--- src/rtl/es_ctrl_if.sv ---
// CPU/peripheral-side signal bundle for the es_ctrl I/O transfer controller.
interface es_ctrl_if;
  logic       io_rd;
  logic       io_wr;
  logic [1:0] io_id;
  logic [3:0] in_valid;
  logic [3:0] out_ready;
  logic [3:0] in_ack;
  logic [1:0] id_in;
  logic [1:0] id_out;
  logic [3:0] rwe;
  logic       stall;
  logic       io_done;
  logic       io_err;
  logic       pend;
  logic [1:0] pend_id;

  modport master (
    output io_rd, io_wr, io_id, in_valid, out_ready,
    input  in_ack, id_in, id_out, rwe, stall, io_done, io_err, pend, pend_id
  );

  modport slave (
    input  io_rd, io_wr, io_id, in_valid, out_ready,
    output in_ack, id_in, id_out, rwe, stall, io_done, io_err, pend, pend_id
  );
endinterface

--- src/rtl/es_ctrl.sv ---
// I/O transfer controller: sequences 4-in/4-out port handshakes and stalls the CPU.
// Optional handshake timeout enabled by defining ES_CTRL_TIMEOUT_EN.
// states: IDLE wait for request | RD_WAIT await in_valid | WR_WAIT await out_ready | DONE pulse io_done
module es_ctrl #(
  parameter int TIMEOUT_W = 8
) (
  input  logic     clk,
  input  logic     reset,
  es_ctrl_if.slave bus
);

  typedef enum logic [1:0] {IDLE, RD_WAIT, WR_WAIT, DONE} state_t;

  state_t     state;
  logic [1:0] cur_id;
  logic [1:0] rr;
  logic       is_rd;
  logic       done_q;
  logic [3:0] ack_q;
  logic [3:0] rwe_q;
  logic [1:0] id_q;
  logic       pend_q;
  logic [1:0] pend_id_q;
  logic       err_q;

  // Width guard; the parameter only sizes the optional timeout counter.
  if (TIMEOUT_W < 1) begin : g_bad_timeout_w
  end

  // First set bit of v scanning p, p+1, ... modulo 4.
  function automatic logic [1:0] rr_pick(input logic [3:0] v, input logic [1:0] p);
    logic [1:0] idx;
    rr_pick = 2'd0;
    for (int i = 3; i >= 0; i--) begin
      idx = p + 2'(i);
      if (v[idx]) rr_pick = idx;
    end
  endfunction

`ifdef ES_CTRL_TIMEOUT_EN
  logic [TIMEOUT_W-1:0] to_cnt;
  logic [TIMEOUT_W-1:0] to_nxt;
  assign to_nxt = to_cnt + TIMEOUT_W'(1);
`endif

  always_ff @(posedge clk) begin
    if (reset) begin
      state     <= IDLE;
      cur_id    <= 2'd0;
      rr        <= 2'd0;
      is_rd     <= 1'b0;
      done_q    <= 1'b0;
      ack_q     <= 4'd0;
      rwe_q     <= 4'd0;
      id_q      <= 2'd0;
      pend_q    <= 1'b0;
      pend_id_q <= 2'd0;
      err_q     <= 1'b0;
`ifdef ES_CTRL_TIMEOUT_EN
      to_cnt    <= '0;
`endif
    end else begin
      done_q    <= 1'b0;
      ack_q     <= 4'd0;
      rwe_q     <= 4'd0;
      err_q     <= 1'b0;
      pend_q    <= |bus.in_valid;
      pend_id_q <= rr_pick(bus.in_valid, rr);
      case (state)
        IDLE: begin
          if (bus.io_rd || bus.io_wr) begin
            cur_id <= bus.io_id;
            id_q   <= bus.io_id;
            is_rd  <= bus.io_rd;
            state  <= bus.io_rd ? RD_WAIT : WR_WAIT;
`ifdef ES_CTRL_TIMEOUT_EN
            to_cnt <= '0;
`endif
          end
        end
        RD_WAIT: begin
          if (bus.in_valid[cur_id]) begin
            state  <= DONE;
            done_q <= 1'b1;
            ack_q  <= 4'b0001 << cur_id;
          end
`ifdef ES_CTRL_TIMEOUT_EN
          else begin
            to_cnt <= to_nxt;
            if (to_nxt == '1) begin
              state  <= DONE;
              done_q <= 1'b1;
              err_q  <= 1'b1;
            end
          end
`endif
        end
        WR_WAIT: begin
          if (bus.out_ready[cur_id]) begin
            state  <= DONE;
            done_q <= 1'b1;
            rwe_q  <= 4'b0001 << cur_id;
          end
`ifdef ES_CTRL_TIMEOUT_EN
          else begin
            to_cnt <= to_nxt;
            if (to_nxt == '1) begin
              state  <= DONE;
              done_q <= 1'b1;
              err_q  <= 1'b1;
            end
          end
`endif
        end
        default: begin
          state <= IDLE;
          // Timed-out reads leave the round-robin pointer alone.
          if (is_rd && !err_q) rr <= cur_id + 2'd1;
        end
      endcase
    end
  end

  assign bus.in_ack  = ack_q;
  assign bus.rwe     = rwe_q;
  assign bus.id_in   = id_q;
  assign bus.id_out  = id_q;
  assign bus.io_done = done_q;
  assign bus.pend    = pend_q;
  assign bus.pend_id = pend_id_q;
  assign bus.stall   = (bus.io_rd | bus.io_wr) & ~done_q;
`ifdef ES_CTRL_TIMEOUT_EN
  assign bus.io_err  = err_q;
`else
  assign bus.io_err  = 1'b0;
`endif

endmodule

--- src/flat_wrapper.sv ---
// flat-port wrapper written by rule: the top's interface ports become plain ports
module es_ctrl_flat 
#(
  parameter int TIMEOUT_W = 8
)
  (clk, reset, bus_io_rd, bus_io_wr, bus_io_id, bus_in_valid, bus_out_ready, bus_in_ack, bus_id_in, bus_id_out, bus_rwe, bus_stall, bus_io_done, bus_io_err, bus_pend, bus_pend_id);
  es_ctrl_if bus_i ();
  input  logic clk;
  input  logic reset;
  input wire logic [$bits(bus_i.io_rd)-1:0] bus_io_rd;
  input wire logic [$bits(bus_i.io_wr)-1:0] bus_io_wr;
  input wire logic [$bits(bus_i.io_id)-1:0] bus_io_id;
  input wire logic [$bits(bus_i.in_valid)-1:0] bus_in_valid;
  input wire logic [$bits(bus_i.out_ready)-1:0] bus_out_ready;
  output wire logic [$bits(bus_i.in_ack)-1:0] bus_in_ack;
  output wire logic [$bits(bus_i.id_in)-1:0] bus_id_in;
  output wire logic [$bits(bus_i.id_out)-1:0] bus_id_out;
  output wire logic [$bits(bus_i.rwe)-1:0] bus_rwe;
  output wire logic [$bits(bus_i.stall)-1:0] bus_stall;
  output wire logic [$bits(bus_i.io_done)-1:0] bus_io_done;
  output wire logic [$bits(bus_i.io_err)-1:0] bus_io_err;
  output wire logic [$bits(bus_i.pend)-1:0] bus_pend;
  output wire logic [$bits(bus_i.pend_id)-1:0] bus_pend_id;
  assign bus_i.io_rd = bus_io_rd;
  assign bus_i.io_wr = bus_io_wr;
  assign bus_i.io_id = bus_io_id;
  assign bus_i.in_valid = bus_in_valid;
  assign bus_i.out_ready = bus_out_ready;
  assign bus_in_ack = bus_i.in_ack;
  assign bus_id_in = bus_i.id_in;
  assign bus_id_out = bus_i.id_out;
  assign bus_rwe = bus_i.rwe;
  assign bus_stall = bus_i.stall;
  assign bus_io_done = bus_i.io_done;
  assign bus_io_err = bus_i.io_err;
  assign bus_pend = bus_i.pend;
  assign bus_pend_id = bus_i.pend_id;
  es_ctrl #(.TIMEOUT_W(TIMEOUT_W)) u_core (.clk(clk), .reset(reset), .bus(bus_i));
endmodule
--- config.mk ---
export PLATFORM = ihp-sg13g2
export DESIGN_NAME = es_ctrl_flat
export DESIGN_NICKNAME = d
export VERILOG_FILES = /design/src/rtl/es_ctrl_if.sv /design/src/rtl/es_ctrl.sv /design/src/flat_wrapper.sv
export SDC_FILE = /design/constraint.sdc
export NUM_CORES = 1
export LEC_CHECK = 0
export BUFFER_PORTS_ARGS = -buffer_cell sg13g2_buf_2
export CORE_MARGIN = 20
export CORE_UTILIZATION = 35
export CTS_CLUSTER_DIAMETER = 200
export CTS_CLUSTER_SIZE = 6
export DETAILED_ROUTE_END_ITERATION = 6
export PLACE_DENSITY = 0.61
export REMOVE_ABC_BUFFERS = 1
export SLEW_MARGIN = 10
export SYNTH_ARGS = -nofsm -noshare
export SYNTH_HDL_FRONTEND = slang
export SYNTH_SLANG_ARGS = --single-unit
--- constraint.sdc ---
create_clock -name clk -period 1.1 [get_ports clk]
set_clock_uncertainty 0.15 [all_clocks]
set_input_delay 0.11 -clock clk [delete_from_list [all_inputs] [get_ports clk]]
set_output_delay 0.11 -clock clk [all_outputs]
set_load 0.01 [all_outputs]
==> flow_summary.ini, run 1 <==
[final_layout]
area_growth_pct = 30.3
finish.cell_count_without_fillers = 155
final_net_count = 170
n_antenna_cell = 0
ratio_of_cells_with_drive_above_1_in_the_final_layout_pct = 27.7

[cts]
cts_root_buffer = sg13g2_buf_2
clkTransAtPathRegs_ns = 0.06
htree_num_levels = 2
numClockSinks = 19
tritoncts.num_buffers = 5
max-clock-path-buffers = 2
clock_tree_from_tritoncts = built
worstSkewPairLatency_ns = 0.19

[timing]
postLayoutSetupSlackWorst_ns = 0.0308
hold_viol_final = 0
setup_repair_after_global_routing_missed_its_margin = no
max_slew_margin_pct = 93.9
period_needed_ns = 1.07
setup-tns-final_ns = 0
final_critical_path_share_of_the_clock_period_pct = 97.2
fanout_violations = 0
max_slew_violation_count = 0
achievable-frequency_mhz = 935
worst_pin_slew_ns = 0.152
timing.final.setup_violations = 0

[pwr]
p_sw_share_pct = 17.7
seqPwrFrac_pct = 70.1
power.density_cell_area_nw_per_um2 = 639
power.leakage_nw = 147
worst_ir_drop_vdd_mv = 3.23
power_report.internal_total_mw = 1.16
p_switching_mw = 0.250
power_frac_comb_pct = 12.9
clockPowerShare_pct = 17.1

[route]
drt_first_pass_iters = 4
wl_final_mm = 3.08
dr.first_iter.drc_count = 33
route.antenna.remaining_nets = 0
average_wire_length_per_cell_after_detail_routing_um = 19.9
remaining_drc_errors = 0
detailroute.via_count = 757
drt-vias-per-instance = 4.88

[floorplanning]
chipHeight_um = 110
design.die.area_sq_um = 12000
placeableCoreArea_sq_um = 4440
starting_density_of_the_core_pct = 38.2
die_width_um = 110
nWellTaps = 0
io_pins = 32
std_cell_rows = 17

[place]
place_congestion = 0.487
post-dp-hpwl_mm = 2.47
pre_cts_ws_ns = 0.0795
dp_cell_count = 143
io_buffer_count = 30

[global_route]
track_usage_pct = 3.83
grt_antenna_before_repair = 0
grt_first_pass_wirelength_mm = 4.90
grt_total_ovfl = 0
pin_count_of_the_biggest_net_entering_global_routing = 9
grt_pass1_vias = 765

[synthesis]
yosys_warnings = 1
synth_seq_area_share_pct = 54.9
synth_largest_type_area_fraction_pct = 54.9
ys_dominant_reg_cell = sg13g2_dfrbpq_1
netlist.top_cell.by_area = sg13g2_dfrbpq_1
post_synth_inst_count = 93
yosysUniqueCellTypes = 27
post_synth_most_frequent_cells = 19 x sg13g2_dfrbpq_1, 15 x sg13g2_nor2_1, 7 x sg13g2_a21oi_1
synth.cell_area_sq_um = 1690
post_synthesis_mean_instance_area_sq_um = 18.2
synth_most_common_cell = sg13g2_dfrbpq_1
number_of_synthesized_register_bits = 19
synth_area_leaders = sg13g2_dfrbpq_1 55%, sg13g2_nor2_1 6.4%, sg13g2_a21oi_1 3.7%

[setup_path]
crit_path_arrival_time_ns = 0.99
cp_max_fo = 6
worst_setup_path_end_kind = register
worst-endpoint-required_ns = 1.02
setup.worst_path.class = in -> reg
setup.worst_path.start = bus_in_valid[0]
cp-start-kind = input pin
rr_startpoint = u_core.state[1]

[flow_run]
maxCapViolCount = 0

[outcome]
outcome = finished, final reports clean

[min_path]
hold_path.startpoint = bus_io_wr
worstHoldPathType = in -> reg
[metal layers]
layer	global-route usage, %	routed length, um	up-vias
Metal2	10.7	1850	318
Metal4	0	34	0
Metal5	0	0	-
Metal1	-	-	431
Metal3	5.28	1190	8
[placed cells by master, fill, tap and decap left out, types with 3 or more instances in the layout]
| cell type | synthesis | routed |
|---|---|---|
| sg13g2_buf_2 | 0 | 35 |
| sg13g2_nand3_1 | 3 | 3 |
| sg13g2_nand3b_1 | 3 | 3 |
| sg13g2_dfrbpq_1 | 19 | 18 |
| sg13g2_buf_1 | 4 | 9 |
| sg13g2_a21oi_1 | 7 | 7 |
| sg13g2_nor3_1 | 4 | 4 |
| sg13g2_mux2_2 | 3 | 3 |
| sg13g2_inv_1 | 4 | 5 |
| sg13g2_nor2b_1 | 5 | 5 |
| sg13g2_dlygate4sd3_1 | 0 | 5 |
| sg13g2_mux2_1 | 3 | 3 |
| sg13g2_tiehi | 1 | 19 |
| sg13g2_nor2_1 | 15 | 15 |
[worst max-delay path: stages]
cell and delay, ns:
sg13g2_dlygate4sd3_1 0.35, sg13g2_buf_2 0.11, sg13g2_mux2_1 0.11, sg13g2_nand3b_1 0.12, sg13g2_and2_2 0.13, sg13g2_a21oi_2 0.06
[area by class of cell]
class | count | area, sq um
fill | 274 | 2230
multi-input combinational | 62 | 639
tie | 20 | 145
inverter | 4 | 21.8
clock buffer | 5 | 45.4
sequential | 19 | 933
timing repair buffer | 44 | 419
clock inverter | 1 | 5.44
[timing repair]
action	CTS	global route
hold buffers	4	1
gates resized for setup	0	1
endpoints found under the setup margin	0	2
hold endpoints to repair	6	1
setup buffers	0	1
[registers in the layout, indices dropped and copies added, names as in the netlist]
| register | cells |
|---|---|
| u_core.state | 2 |
| u_core.bus.pend | 1 |
| u_core.bus.rwe | 4 |
| u_core.bus.pend_id | 2 |
| u_core.bus.id_in | 2 |
| u_core.bus.io_done | 1 |
| u_core.is_rd | 1 |
| u_core.bus.in_ack | 4 |
| u_core.rr | 2 |
[power by group through the flow]
stage,logic (mW),registers [mW],clock network [mW]
after CTS,0.179,0.986,0.255
after global placement,0.167,1.00,0
after floorplan,0.0900,1.01,0
after global routing,0.202,0.989,0.286
final,0.182,0.988,0.241
after detailed placement,0.170,1.00,0
[metrics by stage]
step	area (sq um)	util (%)	power, mW	hold slack, ns
floorplan	1740	-	1.10	0.00990
global placement	2070	46.5	1.17	0.154
detailed placement	2070	46.5	1.17	0.158
CTS	2180	49.1	1.42	0.00429
global route	2210	49.7	1.48	0.00732
finish	2210	49.7	1.41	0.0170
[cells by family after synthesis]
kind of cell / after synthesis / synth area share [%]
simple gates: 40 / 20.7
flops: 19 / 54.9
compound gates: 15 / 9.42
buf+inv: 10 / 6.53
mux: 6 / 6.75
other cells: 2 / 0.857
xor+xnor: 1 / 0.857
[path summary, 6_finish.rpt]
check	endpoint	slack, ns	cells past startpoint
setup reg to reg	u_core.state[0]	0.07	4
hold reg to reg	u_core.is_rd	0.18	2
hold / removal	u_core.is_rd	0.02	4
setup / recovery	u_core.state[1]	0.03	6
(Power assumes the default switching activity.)
==> run 2, diff against run 1 <==
--- a/config.mk
+++ b/config.mk
@@ -6,12 +6,12 @@
 export NUM_CORES = 1
 export LEC_CHECK = 0
 export BUFFER_PORTS_ARGS = -buffer_cell sg13g2_buf_2
-export CORE_MARGIN = 20
-export CORE_UTILIZATION = 35
+export CORE_AREA = 20 20 83 86
 export CTS_CLUSTER_DIAMETER = 200
 export CTS_CLUSTER_SIZE = 6
 export DETAILED_ROUTE_END_ITERATION = 6
-export PLACE_DENSITY = 0.61
+export DIE_AREA = 0 0 103 106
+export PLACE_DENSITY = 0.73
 export REMOVE_ABC_BUFFERS = 1
 export SLEW_MARGIN = 10
 export SYNTH_ARGS = -nofsm -noshare
==> run 2 against run 1 <==
Compared with the run above:
- flip-flop and latch count unchanged
- sequential share of layout area up 0.15 points
- clock-buffer cell count unchanged
- die area down 9.1%
- wire length up 3.0%
- critical path depth unchanged
- setup slack better by 0.011 ns
- fmax up 1.0%
- worst hold slack worse by 0.0059 ns
==> flow_summary.ini, run 2 (synthesis results as in run 1) <==
[outcome]
outcome = finished, final reports clean

[timing]
fanout_violations = 0
hold_viol_final = 0
achievable-frequency_mhz = 945
timing.final.setup_violations = 0
max_slew_margin_pct = 93.2
fin_hold_ws_ns = 0.0111
max_slew_violation_count = 0
worst_pin_slew_ns = 0.170
setup_repair_after_global_routing_missed_its_margin = no
period_needed_ns = 1.06
setup-tns-final_ns = 0
final_critical_path_share_of_the_clock_period_pct = 96.2

[global_route]
grt_pass1_vias = 787
grt_antenna_before_repair = 0
pin_count_of_the_biggest_net_entering_global_routing = 9
grt_first_pass_wirelength_mm = 4.90
metal2_usage_pct = 12.8
groute.layer.metal4.usage_pct = 0.0920
track_usage_pct = 4.34
grt_total_ovfl = 0
grt_most_used_layer = Metal2
grt_metal3_use_pct = 5.63

[route]
remaining_drc_errors = 0
wl_metal2_mm = 1.97
metal3_wire_length_mm = 1.14
detailroute.via_count = 747
drt_first_pass_iters = 4
dr.first_iter.drc_count = 42
average_wire_length_per_cell_after_detail_routing_um = 20.5
metal4RoutedLength_um = 61
route.antenna.remaining_nets = 0
drt-vias-per-instance = 4.82
wl_final_mm = 3.17

[setup_path]
setup.worst_path.class = in -> reg
worst-endpoint-required_ns = 1.00
crit_path_arrival_time_ns = 0.96
cp-start-kind = input pin
cp_slowest_cell = sg13g2_dlygate4sd3_1
critPathTopFamily = buffers and inverters
crit_chain = dlygate4sd3_1, buf_2, mux2_2, nand3_1, buf_1, nor3_1
worst_setup_path_end_kind = register
setup.worst_path.start = bus_in_valid[3]
crit_buf_inv = 3
cp_max_fo = 4
rr_startpoint = u_core.state[1]
critical_path.max_stage_delay_ns = 0.35

[cts]
numClockSinks = 19
cts_root_buffer = sg13g2_buf_2
clkTransAtPathRegs_ns = 0.05
tritoncts.num_buffers = 5
max-clock-path-buffers = 2
htree_num_levels = 2
clock_tree_from_tritoncts = built
worstSkewPairLatency_ns = 0.19

[final_layout]
mostFrequentLayoutCell = sg13g2_buf_2
most-common-layout-cells = 35 x sg13g2_buf_2, 19 x sg13g2_tiehi, 17 x sg13g2_dfrbpq_1
ratio_of_cells_with_drive_above_1_in_the_final_layout_pct = 29.0
n_antenna_cell = 0
final_net_count = 170
stdcell_area_sq_um = 2200
n_fill_cell = 204
area_growth_pct = 30.1

[place]
io_buffer_count = 30
post-dp-hpwl_mm = 2.59
place_congestion = 0.496
dpl_cell_area_sq_um = 2080

[pwr]
worst_ir_drop_vdd_mv = 3.02
power.density_cell_area_nw_per_um2 = 641
power.leakage_nw = 110

[floorplanning]
std_cell_rows = 16
die_width_um = 103
placeableCoreArea_sq_um = 3770
starting_density_of_the_core_pct = 44.9
nWellTaps = 0
io_pins = 32
chipHeight_um = 106
design.die.area_sq_um = 10900

[flow_run]
maxCapViolCount = 0

[min_path]
worstHoldPathType = in -> reg
hold_path.startpoint = bus_in_valid[1]
[run 2: path summary, 6_finish.rpt]
path	to	slack [ns]	depth (start not counted)
worst max register to register	u_core.state[0]	0.07	4
worst min register to register	u_core.is_rd	0.18	2
worst max-delay path	u_core.bus.in_ack[1]	0.04	6
worst min-delay path	u_core.bus.pend_id[1]	0.01	4
[run 2: cell type report]
cell class	count	area, sq um	share of cell area [%]
clock buffer	5	45.4	2.06
sequential	19	934	42.4
clock inverter	1	5.44	0.247
timing repair buffer	44	410	18.6
tie	20	145	6.58
multi-input combinational	62	642	29.1
inverter	4	21.8	0.988
[run 2: repair_timing]
item / in CTS / in global routing
setup buffers: 0 / 0
hold buffers: 4 / 0
gates resized for setup: 0 / 3
endpoints found under the hold margin: 4 / 0
endpoints found under the setup margin: 0 / 3
[run 2: per-layer routing]
metal / vias to the layer above / part of all wire [%]
Metal4: 0 / 1.9
Metal5: - / 0
Metal1: 431 / -
Metal2: 305 / 62
Metal3: 11 / 36
[run 2: power by group]
part | internal [mW] | switching, mW | total [mW]
clock network | 0.0930 | 0.146 | 0.239
logic | 0.0996 | 0.0846 | 0.184
registers | 0.970 | 0.0193 | 0.989
[run 2: metrics by stage]
step           setup WS, ns  power [mW]  util (%)  std cells
6_report             0.0414        1.41      58.4        155
5_1_grt             0.00352        1.47      58.4        155
4_1_cts              0.0277        1.42      58.2        155
3_5_place_dp         0.0426        1.17      55.1        145
3_3_place_gp         0.0825        1.17      55.1        145
2_1_floorplan       0.00860        1.10         -        105
[run 2: worst reg2reg max path: cells and delay by family, from the launching register on]
family / cells / stage delay (ns)
compound gates: 1 / 0.07
flops: 1 / 0.24
simple gates: 3 / 0.44
